<file path="config.mk">
export PLATFORM = asap7
export DESIGN_NAME = pc_fetch_sequencer_flat
export DESIGN_NICKNAME = d
export VERILOG_FILES = /design/src/rtl/pc_fetch_sequencer_pkg.sv /design/src/rtl/pc_fetch_sequencer_if.sv /design/src/rtl/pc_flush_timer.sv /design/src/rtl/pc_fetch_sequencer.sv /design/src/flat_wrapper.sv
export VERILOG_INCLUDE_DIRS = /design/src /design/src/rtl
export SDC_FILE = /design/constraint.sdc
export NUM_CORES = 1
export LEC_CHECK = 0
export BUFFER_PORTS_ARGS = -buffer_cell BUFx2_ASAP7_75t_R
export CORE_AREA = 2.5 2.5 8.1 9.7
export CORNER = TC
export CTS_CLUSTER_DIAMETER = 40
export CTS_CLUSTER_SIZE = 40
export DETAILED_ROUTE_END_ITERATION = 10
export DIE_AREA = 0 0 10.6 12.2
export PLACE_DENSITY = 0.8
export SYNTH_ARGS = -nofsm -noshare
export SYNTH_HDL_FRONTEND = slang
export SYNTH_HIERARCHICAL = 1
export SYNTH_MINIMUM_KEEP_SIZE = 0
export SYNTH_SLANG_ARGS = --single-unit
</file>
<file path="constraint.sdc">
# times in ps, capacitances in fF
create_clock -name clk -period 290 [get_ports clk]
set_input_delay 0 -clock clk [delete_from_list [all_inputs] [get_ports clk]]
set_output_delay 0 -clock clk [all_outputs]
set_load 2 [all_outputs]
</file>
<file path="src/rtl/constants.sv">
// Shared PC source-select encodings used across the core.
//   `PC_IF  : sequential fetch (PC + 4)
//   `PC_EX  : EX-relative target (taken branch / JAL)
//   `PC_REG : register-relative target (JALR)
// Include-guarded so several files can pull it in safely.
`ifndef PC_CONSTANTS_SV
`define PC_CONSTANTS_SV

`define PC_IF  2'd0
`define PC_EX  2'd1
`define PC_REG 2'd2

`endif

</file>
<file path="src/rtl/pc_fetch_sequencer_pkg.sv">
// Package for the PC fetch sequencer.
// Contents:
//   seq_state_e      : sequencer states (BOOT, RUN, STALL, WAIT_RDY, FLUSH)
//   pc_sel_t         : 2-bit PC source select type
//   PC_SEL_*         : typed aliases of the core-wide `PC_IF/`PC_EX/`PC_REG encodings
//   ex_redirect_sel  : maps an EX redirect to its PC source (JALR wins over branch/JAL)
`include "constants.sv"

package pc_fetch_sequencer_pkg;

  typedef enum logic [2:0] {
    ST_BOOT,
    ST_RUN,
    ST_STALL,
    ST_WAIT_RDY,
    ST_FLUSH
  } seq_state_e;

  typedef logic [1:0] pc_sel_t;

  // Typed views of the shared encodings; the values themselves live in constants.sv.
  localparam pc_sel_t PC_SEL_IF  = `PC_IF;
  localparam pc_sel_t PC_SEL_EX  = `PC_EX;
  localparam pc_sel_t PC_SEL_REG = `PC_REG;

  // When EX carries both a JALR and a taken branch flag, the JALR target is the real one.
  function automatic pc_sel_t ex_redirect_sel(input logic is_jalr);
    return is_jalr ? PC_SEL_REG : PC_SEL_EX;
  endfunction

endpackage

</file>
<file path="src/rtl/pc_fetch_sequencer_if.sv">
// Bundle of the sequencer's control-path signals.
// Parameter: CNT_W - width of redirect_cnt.
// Signals:
//   imem_ready, hazard_stall, ex_valid, ex_br_taken, ex_jalr : into the sequencer
//   pc_en, pc_mux, flush_if_id, flush_id_ex, fetch_valid,
//   redirect_cnt                                              : out of the sequencer
//   trap_req, trap_mux                                        : into the sequencer, only when
//                                                               PC_TRAP_EN is defined
// Modports:
//   master : the sequencer itself
//   slave  : the surrounding pipeline (hazard unit, EX resolve, imem port, PC register)
interface pc_fetch_sequencer_if
  import pc_fetch_sequencer_pkg::*;
#(
  parameter int CNT_W = 16
);

  logic             imem_ready;
  logic             hazard_stall;
  logic             ex_valid;
  logic             ex_br_taken;
  logic             ex_jalr;
`ifdef PC_TRAP_EN
  logic             trap_req;
  pc_sel_t          trap_mux;
`endif
  logic             pc_en;
  pc_sel_t          pc_mux;
  logic             flush_if_id;
  logic             flush_id_ex;
  logic             fetch_valid;
  logic [CNT_W-1:0] redirect_cnt;

`ifdef PC_TRAP_EN
  modport master (
    input  imem_ready, hazard_stall, ex_valid, ex_br_taken, ex_jalr, trap_req, trap_mux,
    output pc_en, pc_mux, flush_if_id, flush_id_ex, fetch_valid, redirect_cnt
  );
  modport slave (
    output imem_ready, hazard_stall, ex_valid, ex_br_taken, ex_jalr, trap_req, trap_mux,
    input  pc_en, pc_mux, flush_if_id, flush_id_ex, fetch_valid, redirect_cnt
  );
`else
  modport master (
    input  imem_ready, hazard_stall, ex_valid, ex_br_taken, ex_jalr,
    output pc_en, pc_mux, flush_if_id, flush_id_ex, fetch_valid, redirect_cnt
  );
  modport slave (
    output imem_ready, hazard_stall, ex_valid, ex_br_taken, ex_jalr,
    input  pc_en, pc_mux, flush_if_id, flush_id_ex, fetch_valid, redirect_cnt
  );
`endif

endinterface

</file>
<file path="src/rtl/pc_flush_timer.sv">
// Down-counter that times the post-redirect flush window.
// Parameter: FLUSH_CYCLES - length of the window in cycles (>= 1).
// Ports:
//   clk   in  : clock
//   rst_n in  : asynchronous active-low reset
//   load  in  : start a new window (takes priority over counting)
//   done  out : high in the last cycle of the window, and whenever idle
module pc_flush_timer #(
  parameter int unsigned FLUSH_CYCLES = 2
) (
  input  logic clk,
  input  logic rst_n,
  input  logic load,
  output logic done
);

  // Holds FLUSH_CYCLES-1 down to 0, so the window is exactly FLUSH_CYCLES cycles long.
  localparam int unsigned W = (FLUSH_CYCLES > 1) ? $clog2(FLUSH_CYCLES) : 1;

  logic [W-1:0] cnt_q;
  logic [W-1:0] cnt_d;

  assign done = (cnt_q == '0);

  always_comb begin
    cnt_d = cnt_q;
    if (load) begin
      cnt_d = W'(FLUSH_CYCLES - 1);
    end else if (!done) begin
      cnt_d = cnt_q - 1'b1;
    end
  end

  always_ff @(posedge clk or negedge rst_n) begin
    if (!rst_n) begin
      cnt_q <= '0;
    end else begin
      cnt_q <= cnt_d;
    end
  end

endmodule

</file>
<file path="src/rtl/pc_fetch_sequencer.sv">
// PC fetch sequencer: decides each cycle whether the PC register loads and from which source,
// arbitrating sequential fetch, EX-stage redirects (branch/JAL -> `PC_EX, JALR -> `PC_REG),
// hazard stalls and the post-redirect pipeline flush. A redirect that arrives while imem is
// not ready is held (WAIT_RDY) and applied on the first ready cycle.
// Parameters: BOOT_CYCLES (>=1), FLUSH_CYCLES (>=1), CNT_W (redirect counter width).
// Ports:
//   clk   in : clock, rising edge
//   rst_n in : asynchronous active-low reset
//   bus       : pc_fetch_sequencer_if.master - handshake inputs and PC control outputs
// Optional feature: define PC_TRAP_EN to add trap_req/trap_mux, a top-priority redirect
// source active in every state except BOOT.
module pc_fetch_sequencer
  import pc_fetch_sequencer_pkg::*;
#(
  parameter int unsigned BOOT_CYCLES  = 1,
  parameter int unsigned FLUSH_CYCLES = 2,
  parameter int unsigned CNT_W        = 16
) (
  input  logic                  clk,
  input  logic                  rst_n,
  pc_fetch_sequencer_if.master  bus
);

  localparam int unsigned BOOT_W = (BOOT_CYCLES > 1) ? $clog2(BOOT_CYCLES) : 1;

  seq_state_e        state_q,    state_d;
  logic [BOOT_W-1:0] boot_cnt_q, boot_cnt_d;
  pc_sel_t           pend_mux_q, pend_mux_d;
  logic [CNT_W-1:0]  cnt_q,      cnt_d;

  logic    redir_req;
  pc_sel_t redir_mux;
  logic    flush_load;
  logic    flush_done;
  logic    pc_en;
  pc_sel_t pc_mux;
  logic    flush;

  pc_flush_timer #(
    .FLUSH_CYCLES (FLUSH_CYCLES)
  ) u_flush_timer (
    .clk   (clk),
    .rst_n (rst_n),
    .load  (flush_load),
    .done  (flush_done)
  );

  // Redirect source for this cycle. EX is only listened to outside BOOT and FLUSH: during
  // FLUSH the EX slot holds a killed wrong-path instruction.
  always_comb begin
    redir_req = 1'b0;
    redir_mux = PC_SEL_IF;
    if ((state_q == ST_RUN || state_q == ST_STALL || state_q == ST_WAIT_RDY) &&
        bus.ex_valid && (bus.ex_jalr || bus.ex_br_taken)) begin
      redir_req = 1'b1;
      redir_mux = ex_redirect_sel(bus.ex_jalr);
    end
`ifdef PC_TRAP_EN
    if (state_q != ST_BOOT && bus.trap_req) begin
      redir_req = 1'b1;
      redir_mux = bus.trap_mux;
    end
`endif
  end

  // Next state and the same-cycle PC controls. A fresh redirect always outranks a pending
  // one, so a new request in WAIT_RDY simply overwrites pend_mux.
  always_comb begin
    state_d    = state_q;
    boot_cnt_d = boot_cnt_q;
    pend_mux_d = pend_mux_q;
    flush_load = 1'b0;
    pc_en      = 1'b0;
    pc_mux     = PC_SEL_IF;
    flush      = 1'b0;

    if (redir_req) begin
      flush = 1'b1;
      if (bus.imem_ready) begin
        pc_en      = 1'b1;
        pc_mux     = redir_mux;
        pend_mux_d = PC_SEL_IF;
        flush_load = 1'b1;
        state_d    = ST_FLUSH;
      end else begin
        pend_mux_d = redir_mux;
        state_d    = ST_WAIT_RDY;
      end
    end else begin
      case (state_q)
        ST_BOOT: begin
          if (boot_cnt_q == '0) begin
            state_d = ST_RUN;
          end else begin
            boot_cnt_d = boot_cnt_q - 1'b1;
          end
        end
        ST_RUN, ST_STALL: begin
          // A stall keeps the PC so the same address is fetched again.
          if (bus.hazard_stall) begin
            state_d = ST_STALL;
          end else begin
            pc_en   = bus.imem_ready;
            state_d = ST_RUN;
          end
        end
        ST_WAIT_RDY: begin
          flush = 1'b1;
          if (bus.imem_ready) begin
            pc_en      = 1'b1;
            pc_mux     = pend_mux_q;
            pend_mux_d = PC_SEL_IF;
            flush_load = 1'b1;
            state_d    = ST_FLUSH;
          end
        end
        ST_FLUSH: begin
          flush = 1'b1;
          pc_en = bus.imem_ready;
          if (flush_done) begin
            state_d = ST_RUN;
          end
        end
        default: begin
          state_d = ST_BOOT;
        end
      endcase
    end
  end

  // Counts applied redirects only; sticks at all-ones.
  always_comb begin
    cnt_d = cnt_q;
    if (pc_en && (pc_mux != PC_SEL_IF) && (cnt_q != '1)) begin
      cnt_d = cnt_q + 1'b1;
    end
  end

  always_ff @(posedge clk or negedge rst_n) begin
    if (!rst_n) begin
      state_q    <= ST_BOOT;
      boot_cnt_q <= BOOT_W'(BOOT_CYCLES - 1);
      pend_mux_q <= PC_SEL_IF;
      cnt_q      <= '0;
    end else begin
      state_q    <= state_d;
      boot_cnt_q <= boot_cnt_d;
      pend_mux_q <= pend_mux_d;
      cnt_q      <= cnt_d;
    end
  end

  assign bus.pc_en        = pc_en;
  assign bus.pc_mux       = pc_mux;
  assign bus.flush_if_id  = flush;
  assign bus.flush_id_ex  = flush;
  assign bus.fetch_valid  = (state_q != ST_BOOT);
  assign bus.redirect_cnt = cnt_q;

endmodule

</file>
<file path="src/flat_wrapper.sv">
// flat-port wrapper written by rule: the top's interface ports become plain ports
module pc_fetch_sequencer_flat import pc_fetch_sequencer_pkg::*;
#(
  parameter int unsigned BOOT_CYCLES  = 1,
  parameter int unsigned FLUSH_CYCLES = 2,
  parameter int unsigned CNT_W        = 16
)
  (clk, rst_n, bus_imem_ready, bus_hazard_stall, bus_ex_valid, bus_ex_br_taken, bus_ex_jalr, bus_pc_en, bus_pc_mux, bus_flush_if_id, bus_flush_id_ex, bus_fetch_valid, bus_redirect_cnt);
  pc_fetch_sequencer_if #(.CNT_W(CNT_W)) bus_i ();
  input  logic clk;
  input  logic rst_n;
  input wire logic [$bits(bus_i.imem_ready)-1:0] bus_imem_ready;
  input wire logic [$bits(bus_i.hazard_stall)-1:0] bus_hazard_stall;
  input wire logic [$bits(bus_i.ex_valid)-1:0] bus_ex_valid;
  input wire logic [$bits(bus_i.ex_br_taken)-1:0] bus_ex_br_taken;
  input wire logic [$bits(bus_i.ex_jalr)-1:0] bus_ex_jalr;
  output wire logic [$bits(bus_i.pc_en)-1:0] bus_pc_en;
  output wire logic [$bits(bus_i.pc_mux)-1:0] bus_pc_mux;
  output wire logic [$bits(bus_i.flush_if_id)-1:0] bus_flush_if_id;
  output wire logic [$bits(bus_i.flush_id_ex)-1:0] bus_flush_id_ex;
  output wire logic [$bits(bus_i.fetch_valid)-1:0] bus_fetch_valid;
  output wire logic [$bits(bus_i.redirect_cnt)-1:0] bus_redirect_cnt;
  assign bus_i.imem_ready = bus_imem_ready;
  assign bus_i.hazard_stall = bus_hazard_stall;
  assign bus_i.ex_valid = bus_ex_valid;
  assign bus_i.ex_br_taken = bus_ex_br_taken;
  assign bus_i.ex_jalr = bus_ex_jalr;
  assign bus_pc_en = bus_i.pc_en;
  assign bus_pc_mux = bus_i.pc_mux;
  assign bus_flush_if_id = bus_i.flush_if_id;
  assign bus_flush_id_ex = bus_i.flush_id_ex;
  assign bus_fetch_valid = bus_i.fetch_valid;
  assign bus_redirect_cnt = bus_i.redirect_cnt;
  pc_fetch_sequencer #(.BOOT_CYCLES(BOOT_CYCLES), .FLUSH_CYCLES(FLUSH_CYCLES), .CNT_W(CNT_W)) u_core (.clk(clk), .rst_n(rst_n), .bus(bus_i));
endmodule
</file>
==> results.sh, run 1 <==
export IMPL_synth_cells=129
export IMPL_cts_sinks=22
export IMPL_insertion_delay_ps=47
export IMPL_cap_violations=0
export IMPL_setup_tns_ps=0
export IMPL_grtUsageTotal_pct=3.87
export IMPL_core_rowCount=25
export IMPL_cts_tree="built"
export IMPL_yosys_area_top_type_share_pct=45.4
export IMPL_die_h_microns=12.2
export IMPL_num_io_pins=29
export IMPL_switching_share_pct=39.0
export IMPL_slew_viol_final=0
export IMPL_synth_most_common_cell="INVx1"
export IMPL_yosysWarnings=34
export IMPL_synth_ff_type="DFFASRHQNx1"
export IMPL_cp_data_arrival_time_ps=279
export IMPL_yosysSeqAreaShare_pct=45.4
export IMPL_final_net_count=218
export IMPL_period_share_pct=96.3
export IMPL_worstMarginPinSlew_ps=105
export IMPL_cp_max_fo=8
export IMPL_p_int_uw=232
export IMPL_slew_headroom_pct=67.3
export IMPL_dr_pass1_iters=2
export IMPL_critPathCaptureType="output port"
export IMPL_h_tree_depth=1
export IMPL_leakage_uw=0.0212
export IMPL_clockRootBuffer="BUFx2"
export IMPL_ys_ff_latch=22
export IMPL_drive_gt1_share_pct=44.0
export IMPL_finalSetupViolations=0
export IMPL_fillerInstances=199
export IMPL_core_sq_um=37.5
export IMPL_grt_pass1_wl_microns=657
export IMPL_avgSynthCellArea_sq_um=0.143
export IMPL_syn_to_final_growth_pct=40.7
export IMPL_p_per_area_nw_per_um2=14700
export IMPL_grt_max_degree=23
export IMPL_pre_cts_slack_ps=12.9
export IMPL_dp_final_hpwl_microns=329
export IMPL_status="complete, no violations"
export IMPL_hold_viol_final=0
export IMPL_worst_hold_slack_ps=3.50
export IMPL_clock_path_buffers=2
export IMPL_start_util_pct=49.0
export IMPL_routabilityCongestion=0.498
export IMPL_ys_types=29
export IMPL_hp_class="in -> reg"
export IMPL_drt_iter0_drc=37
export IMPL_required_ps=290
export IMPL_synth_top_cells_by_area="DFFASRHQNx1, INVx1, XNOR2x1, XNOR2x2, AND2x2"
export IMPL_worst_setup_path_start_kind="register"
export IMPL_worst_slack_ps=10.7
export IMPL_vias_per_cell=5.58
export IMPL_synth_async_reset_ratio_pct=100
export IMPL_yosysTopAreaCell="DFFASRHQNx1"
export IMPL_wire_per_inst_microns=1.60
export IMPL_cts_buffers_inserted=3
export IMPL_power_share_combinational_pct=57.9
export IMPL_cts_clk_slew_worst_paths_ps=33
export IMPL_ant_nets=0
export IMPL_min_period_ps=279
export IMPL_die_area_sq_um=129
export IMPL_port_buffers=28
export IMPL_worstSetupPathType="reg -> out"
export IMPL_clock_skew_ps=4.44
export IMPL_pwr_share_clk_pct=9.5
export IMPL_routed_wl_microns=414
export IMPL_syn_area_sq_um=18.4
export IMPL_ys_top_cells_by_count="INVx1, DFFASRHQNx1, AND2x2"
export IMPL_p_sw_uw=149
export IMPL_vias=1444
export IMPL_drcViolationCount=0
export IMPL_gr_total_overflow=0
export IMPL_diodes=0
export IMPL_grt_pass1_vias=1377
export IMPL_share_seq_of_total_power_pct=32.7
export IMPL_fmax_ghz=3.58
export IMPL_peakVddDrop_uv=8670
export IMPL_die_x_microns=10.6
kinds of logic (layout without fill, tap and decap cells):
family          Yosys count  count (layout)  share of synthesized area [%]
compound gates           18              18                           11.2
buf+inv                  28              88                           7.14
xor+xnor                 11              11                           10.1
simple gates             48              48                           25.8
flops                    22              22                           45.4
other cells               2              22                          0.476
power groups by stage:
stage          clock network (uW)  logic (uW)  registers (uW)
2_1_floorplan                   0         127             132
3_5_place_dp                    0         185             129
6_report                     36.0         220             124
5_1_grt                      39.2         232             126
3_3_place_gp                    0         183             128
4_1_cts                      36.4         201             123
layout by cell type, fill, tap and decap left out, drive strengths merged:
cell type and count:
OAI22 3, AND3 2, INV 25, XNOR2 10, DFFASRHQN 22, AO21 2
AO32 2, NAND3 1, NOR2 7, AND4 2, OR2 2, OR3 8
OAI21 3, AND2 7, OR4 8, AND5 1, XOR2 1, AOI21 3
TIEHI 22, OR5 3, OA21 5, BUF 63, NAND2 6, NOR3 1
worst max-delay path, stage by stage, from the launching register on:
cell	delay, ps
DFFASRHQNx1	75
BUFx6f	29
AND3x4	31
OR3x1	35
AO21x1	24
AND2x2	19
BUFx3	19
per-stage QoR:
step | utilization (%) | power, uW | cell area (sq um) | std cells
after floorplan | - | 258 | 19.3 | 149
after global placement | 63.3 | 311 | 23.8 | 238
after detailed placement | 63.3 | 314 | 23.8 | 238
after CTS | 66.4 | 360 | 24.9 | 252
after global routing | 68.9 | 396 | 25.9 | 259
final | 68.9 | 381 | 25.9 | 259
worst paths after layout:
kind	startpoint	endpoint	slack (ps)	cells past startpoint
worst max-delay path	u_core/state_q[2]$_DFFE_PN0P_	bus_pc_en	11	6
worst min-delay path	bus_ex_valid	u_core/state_q[1]$_DFFE_PN0P_	3	4
worst max register to register	u_core/state_q[0]$_DFFE_PN0P_	u_core/bus.redirect_cnt[7]$_DFFE_PN0P_	11	6
max in group asynchronous	rst_n	u_core/state_q[1]$_DFFE_PN0P_	252	4
worst min register to register	u_core/bus.redirect_cnt[7]$_DFFE_PN0P_	u_core/bus.redirect_cnt[7]$_DFFE_PN0P_	63	1
min in group asynchronous	rst_n	u_core/pend_mux_q[0]$_DFFE_PN0P_	4	4
state kept, by name, indices dropped and copies added (netlist names):
register                    count
u_core/pend_mux_q               2
u_core/state_q                  3
u_core/bus.redirect_cnt        16
u_core/u_flush_timer/cnt_q      1
per-layer routing:
metal	share of wire (%)	up-vias	GRT usage, %	routed length (microns)
M3	52	89	8.50	217
M7	0	-	0	0
M2	34	785	7.07	139
M6	0	0	0	0
M1	-	554	-	-
M5	2.9	0	1.17	12
M4	11	16	1.93	44
layout make-up:
| class | count | area, sq um | share of cell area, % |
|---|---|---|---|
| tie cells | 22 | 0.962 | 3.72 |
| clock buffers | 3 | 0.219 | 0.846 |
| inverters | 25 | 1.09 | 4.23 |
| well taps | 50 | 1.46 | 5.64 |
| flip-flops and latches | 22 | 8.34 | 32.2 |
| multi-input cells | 77 | 8.95 | 34.6 |
| repair buffers | 60 | 4.84 | 18.7 |
repair_timing:
action	4_1_cts	5_1_grt
setup endpoints to repair	1	1
hold buffers	9	0
pin swaps	0	5
hold endpoints to repair	27	0
setup buffers	2	8
gates resized for setup	2	6
Power figures use the tool's default switching activity.
==> inputs of run 2 (changes only) <==
- REMOVE_ABC_BUFFERS: unset -> 1
==> run 2 against run 1 <==
  * Sequential share of layout area up 0.15 points
  * Maximum frequency down 1.3%
  * Global-route usage about the same
  * Clock skew shrank 0.25 ps
  * Power up 3.4%
  * Critical path type is now reg -> reg
  * Largest cell class unchanged
  * Largest power group unchanged
  * Highest routed layer unchanged
==> results.sh, run 2 (synthesized netlist as in run 1, its figures left out) <==
export IMPL_cpMaxStageDelayCell="DFFASRHQNx1"
export IMPL_cts_buffers_inserted=3
export IMPL_dp_final_hpwl_microns=314
export IMPL_drt_iter0_drc=30
export IMPL_cp_max_fo=7
export IMPL_grt_setup_unrepaired="yes"
export IMPL_dr_pass1_iters=2
export IMPL_die_h_microns=12.2
export IMPL_port_buffers=28
export IMPL_cts_sinks=22
export IMPL_switching_share_pct=38.4
export IMPL_wl_m3_microns=222
export IMPL_worstPathCellList="BUFx3, NOR2x2, AND4x2, NOR2x2, OR4x1, XNOR2x2"
export IMPL_wl_m4_microns=31
export IMPL_crit_top_cell="NOR2x2"
export IMPL_worstSetupPathType="reg -> reg"
export IMPL_critPathCaptureType="register"
export IMPL_p_sw_uw=151
export IMPL_status="complete, no violations"
export IMPL_required_ps=324
export IMPL_finalSetupViolations=0
export IMPL_wl_m2_microns=125
export IMPL_pwr_share_clk_pct=12.5
export IMPL_worst_setup_path_start_kind="register"
export IMPL_top_layer="M5"
export IMPL_p_int_uw=242
export IMPL_vias_per_cell=5.62
export IMPL_post_layout_total_power_uw=394
export IMPL_cts_clk_slew_worst_paths_ps=36
export IMPL_clock_skew_ps=4.19
export IMPL_core_rowCount=25
export IMPL_ant_nets=0
export IMPL_final_common_cell="BUFx2"
export IMPL_clockRootBuffer="BUFx2"
export IMPL_num_io_pins=29
export IMPL_cp_data_arrival_time_ps=316
export IMPL_regToRegSetupSlack_ps=7
export IMPL_insertion_delay_ps=48
export IMPL_largest_reg_flops=16
export IMPL_vias=1439
export IMPL_wire_per_inst_microns=1.55
export IMPL_min_period_ps=283
export IMPL_critPathTopFamily="simple AND/OR/NAND/NOR gates"
export IMPL_share_seq_of_total_power_pct=31.7
export IMPL_final_cell_count_no_fill=256
export IMPL_fillerInstances=195
export IMPL_mostFrequentLayoutCells="BUFx2, INVx1, DFFASRHQNx1, TIEHIx1, BUFx3"
export IMPL_die_area_sq_um=129
export IMPL_die_x_microns=10.6
export IMPL_h_tree_depth=1
export IMPL_final_net_count=214
export IMPL_period_share_pct=97.5
export IMPL_clock_path_buffers=2
export IMPL_setup_tns_ps=0
export IMPL_peakVddDrop_uv=6350
export IMPL_power_share_combinational_pct=55.8
export IMPL_crit_buf_inv=1
export IMPL_routed_wl_microns=396
export IMPL_drcViolationCount=0
export IMPL_grt_pass1_vias=1350
export IMPL_grt_pass1_wl_microns=650
export IMPL_grt_max_degree=23
export IMPL_slew_viol_final=0
export IMPL_slew_headroom_pct=69.2
export IMPL_hp_class="in -> reg"
export IMPL_fmax_ghz=3.54
export IMPL_gr_total_overflow=0
export IMPL_cpPeakStageDelay_ps=77
export IMPL_p_per_area_nw_per_um2=15300
export IMPL_routabilityCongestion=0.476
export IMPL_final_area_sq_um=25.7
export IMPL_syn_to_final_growth_pct=40.1
export IMPL_cap_violations=0
export IMPL_drive_gt1_share_pct=43.7
export IMPL_core_sq_um=37.5
export IMPL_grtUsageTotal_pct=3.83
export IMPL_dp_cells=234
export IMPL_hold_viol_final=0
export IMPL_diodes=0
export IMPL_leakage_uw=0.0207
export IMPL_worst_hold_slack_ps=1.33
export IMPL_worstMarginPinSlew_ps=98.6
export IMPL_start_util_pct=49.0
export IMPL_place_area_sq_um=23.4
export IMPL_cts_tree="built"
==> run 2: cell count changes in the layout (fill, tap and decap cells not counted), sizes merged <==
| cell | delta |
|---|---|
| BUF | -3 |
==> run 2: layout make-up <==
class | instances | area [sq um] | share of cell area, %
Multi-Input combinational cell | 77 | 9.01 | 35.0
Sequential cell | 22 | 8.34 | 32.4
Timing Repair Buffer | 56 | 4.49 | 17.4
Tap cell | 50 | 1.46 | 5.66
Inverter | 25 | 1.09 | 4.25
Tie cell | 22 | 0.962 | 3.74
Clock buffer | 4 | 0.394 | 1.53
==> run 2: power groups by stage <==
stage | Sequential [uW] | Combinational, uW | Clock, uW
floorplan | 135 | 119 | 0
global placement | 128 | 180 | 0
detailed placement | 129 | 183 | 0
CTS | 123 | 198 | 49.6
global route | 127 | 230 | 52.9
finish | 125 | 219 | 49.3
==> run 2: repair_timing <==
item / in CTS / in global routing
resized for setup: 3 / 7
setup buffers: 3 / 7
hold buffers: 9 / 0
pin swaps: 0 / 6
setup endpoints to repair: 2 / 10
endpoints found under the hold margin: 27 / 0
==> run 2: per-layer routing <==
layer | GRT usage (%) | vias to the layer above
M5 | 1.42 | 0
M1 | - | 548
M3 | 8.43 | 89
M6 | 0 | 0
M2 | 7.04 | 779
M7 | 0 | -
M4 | 1.56 | 23
==> run 2: worst paths after layout <==
check | startpoint | end | depth (start not counted)
setup / recovery | u_core/state_q[0]$_DFFE_PN0P_ | u_core/bus.redirect_cnt[14]$_DFFE_PN0P_ | 6
min in group asynchronous | rst_n | u_core/state_q[0]$_DFFE_PN0P_ | 4
hold / removal | bus_imem_ready | u_core/pend_mux_q[0]$_DFFE_PN0P_ | 4
setup reg to reg | u_core/state_q[0]$_DFFE_PN0P_ | u_core/bus.redirect_cnt[14]$_DFFE_PN0P_ | 6
hold reg to reg | u_core/bus.redirect_cnt[7]$_DFFE_PN0P_ | u_core/bus.redirect_cnt[7]$_DFFE_PN0P_ | 1
max in group asynchronous | rst_n | u_core/bus.redirect_cnt[2]$_DFFE_PN0P_ | 4
==> run 2: worst min-delay path, stage by stage <==
cell and delay [ps]:
BUFx2 13, BUFx2 24, AOI21x1 13, AO32x1 19
==> run 2: per-stage QoR <==
stage,util [%],worst slack (ps)
3_3_place_gp,62.4,6.97
6_report,68.6,7.14
5_1_grt,68.6,-0.811
4_1_cts,66.3,-1.79
2_1_floorplan,-,-0.600
3_5_place_dp,62.4,-0.313
==> inputs of run 3 (changes only) <==
- CORE_AREA: 2.5 2.5 8.1 9.7 -> 2.5 2.5 8.1 9.6
- CTS_BUF_LIST: unset -> BUFx4_ASAP7_75t_R
- DIE_AREA: 0 0 10.6 12.2 -> 0 0 10.6 12.1
- PLACE_DENSITY: 0.8 -> 0.84
- SYNTH_HIERARCHICAL: 1 -> unset
- SYNTH_MINIMUM_KEEP_SIZE: 0 -> unset
==> run 3 against run 2 <==
  * Flip-flop and latch count did not move
  * Combinational power is 45% higher
  * Sequential share of layout area fell by 0.80 points
  * Via count is 1.1% higher
  * Die area down 0.82%
  * First-iteration DRC count fell by 70%
  * Cell area rose by 2.5%
  * Power up 38%
  * Register-to-register slack barely moved
  * Synthesized cell count grew 4.7%
  * Core utilization is 1.7 points higher
  * Largest power group unchanged
==> results.sh, run 3 <==
export IMPL_ys_ff_latch=22
export IMPL_start_util_pct=51.1
export IMPL_cts_buffers_inserted=3
export IMPL_cap_violations=0
export IMPL_fmax_ghz=3.54
export IMPL_wl_m3_microns=192
export IMPL_synth_top_cells_by_area="DFFASRHQNx1, AND3x1, XNOR2x2, INVx1, NOR2x1"
export IMPL_clockRootBuffer="BUFx4"
export IMPL_drcViolationCount=0
export IMPL_peakVddDrop_uv=9970
export IMPL_dp_final_hpwl_microns=311
export IMPL_avgSynthCellArea_sq_um=0.142
export IMPL_synth_async_reset_ratio_pct=100
export IMPL_h_tree_depth=1
export IMPL_finalSetupViolations=0
export IMPL_required_ps=325
export IMPL_num_io_pins=29
export IMPL_wl_m4_microns=55
export IMPL_critPathCaptureType="register"
export IMPL_dr_pass1_iters=2
export IMPL_leakage_uw=0.0199
export IMPL_die_h_microns=12.1
export IMPL_port_buffers=28
export IMPL_clock_skew_ps=2.38
export IMPL_vias=1455
export IMPL_worst_setup_path_start_kind="register"
export IMPL_largest_reg_flops=16
export IMPL_yosysWarnings=1
export IMPL_cts_clk_slew_worst_paths_ps=24
export IMPL_yosys_area_top_type_share_pct=43.5
export IMPL_period_share_pct=97.3
export IMPL_grt_pass1_vias=1367
export IMPL_ant_nets=0
export IMPL_cp_data_arrival_time_ps=317
export IMPL_ys_top_cells_by_count="INVx1, DFFASRHQNx1, AND3x1, NOR2x1, XNOR2x2"
export IMPL_worst_slack_ps=7.91
export IMPL_hold_viol_final=0
export IMPL_slew_headroom_pct=69.7
export IMPL_cts_sinks=22
export IMPL_critPathTopFamily="simple AND/OR/NAND/NOR gates"
export IMPL_synth_ff_type="DFFASRHQNx1"
export IMPL_syn_area_sq_um=19.2
export IMPL_final_net_count=224
export IMPL_min_period_ps=282
export IMPL_cpMaxStageDelayCell="OR5x2"
export IMPL_vias_per_cell=5.47
export IMPL_drt_iter0_drc=9
export IMPL_post_layout_total_power_uw=543
export IMPL_status="complete, no violations"
export IMPL_wire_per_inst_microns=1.51
export IMPL_routed_wl_microns=402
export IMPL_core_rowCount=25
export IMPL_grt_pass1_wl_microns=624
export IMPL_clock_path_buffers=2
export IMPL_gr_total_overflow=0
export IMPL_core_sq_um=37.5
export IMPL_p_per_area_nw_per_um2=20600
export IMPL_routabilityCongestion=0.492
export IMPL_slew_viol_final=0
export IMPL_worstPathCellList="OR5x2, NOR2x2, AND4x1, AND5x2, XNOR2x1"
export IMPL_utilization_pct=70.3
export IMPL_hp_class="in -> async"
export IMPL_pre_cts_slack_ps=-5.92
export IMPL_cpPeakStageDelay_ps=71
export IMPL_worstSetupPathType="reg -> reg"
export IMPL_fillerInstances=177
export IMPL_crit_buf_inv=0
export IMPL_grtUsageTotal_pct=3.67
export IMPL_yosysTopAreaCell="DFFASRHQNx1"
export IMPL_drive_gt1_share_pct=42.6
export IMPL_synth_cells=135
export IMPL_cp_max_fo=5
export IMPL_ys_types=31
export IMPL_cts_tree="built"
export IMPL_mostFrequentLayoutCells="BUFx2, INVx1, DFFASRHQNx1, TIEHIx1, BUFx3"
export IMPL_worstMarginPinSlew_ps=97.0
export IMPL_grt_max_degree=23
export IMPL_yosysSeqAreaShare_pct=43.5
export IMPL_synth_most_common_cell="INVx1"
export IMPL_insertion_delay_ps=52
export IMPL_die_area_sq_um=128
export IMPL_grt_setup_unrepaired="no"
export IMPL_diodes=0
export IMPL_wl_m2_microns=145
export IMPL_syn_to_final_growth_pct=37.7
export IMPL_final_common_cell="BUFx2"
export IMPL_die_x_microns=10.6
==> run 3: per-layer routing <==
layer	vias up	share of wire, %	track usage (%)
M6	0	0	0
M2	790	36	7.18
M3	77	48	7.11
M4	10	14	2.24
M1	578	-	-
M7	-	0	0
M5	0	2.2	1.45
==> run 3: tightest hold or removal path, delay by kind of cell <==
family | cells | cell delay [ps]
buffers and inverters | 4 | 91
==> run 3: logic make-up after synthesis <==
logic type / synth area share (%)
flip-flops: 43.5
buffers and inverters: 8.06
AND/OR/NAND/NOR: 29.0
other: 0.228
XOR/XNOR: 11.2
AO/OA/AOI/OAI: 7.98
==> run 3: metrics by stage <==
stage	area, sq um	hold WS [ps]	setup TNS (ps)	instances
finish	26.4	2.20	0	266
global route	26.4	2.40	0	266
CTS	25.7	2.46	0	260
detailed placement	24.1	17.5	-5.92	241
global placement	24.1	17.5	-0.625	241
floorplan	19.6	-21.2	-2.93	151
==> run 3: repair_timing <==
| action | CTS | global route |
|---|---|---|
| endpoints found under the hold margin | 27 | 0 |
| setup endpoints to repair | 7 | 15 |
| hold buffers | 12 | 0 |
| gates resized for setup | 1 | 2 |
| setup buffers | 3 | 6 |
| pin swaps | 2 | 4 |
==> run 3: path summary, 6_finish.rpt <==
path                       cells past startpoint  slack [ps]                                       to                                     from
setup / recovery                               5           8  u_core.bus.redirect_cnt[14]$_DFFE_PN0P_   u_core.bus.redirect_cnt[3]$_DFFE_PN0P_
hold / removal                                 4           2   u_core.bus.redirect_cnt[7]$_DFFE_PN0P_                                    rst_n
setup reg to reg                               5           8  u_core.bus.redirect_cnt[14]$_DFFE_PN0P_   u_core.bus.redirect_cnt[3]$_DFFE_PN0P_
hold reg to reg                                1          63  u_core.bus.redirect_cnt[10]$_DFFE_PN0P_  u_core.bus.redirect_cnt[10]$_DFFE_PN0P_
max in group asynchronous                      4         261  u_core.bus.redirect_cnt[13]$_DFFE_PN0P_                                    rst_n
min in group clk                               5           3         u_core.pend_mux_q[1]$_DFFE_PN0P_                              bus_ex_jalr
==> run 3: cell type report <==
class                      count  area (sq um)  share of cell area [%]
sequential                    22          8.34                    31.6
tie                           22         0.962                    3.64
clock inverter                 1        0.0583                   0.221
tap                           50          1.46                    5.52
multi-input combinational     83          9.42                    35.7
timing repair buffer          61          4.81                    18.2
clock buffer                   3         0.306                    1.16
inverter                      24          1.05                    3.98
==> run 3: report_power, final <==
part	leakage, uW	switching (uW)	internal (uW)	total [uW]
Clock	0.000409	27.2	19.7	46.9
Sequential	0.00396	33.9	145	179
Combinational	0.0155	154	163	317
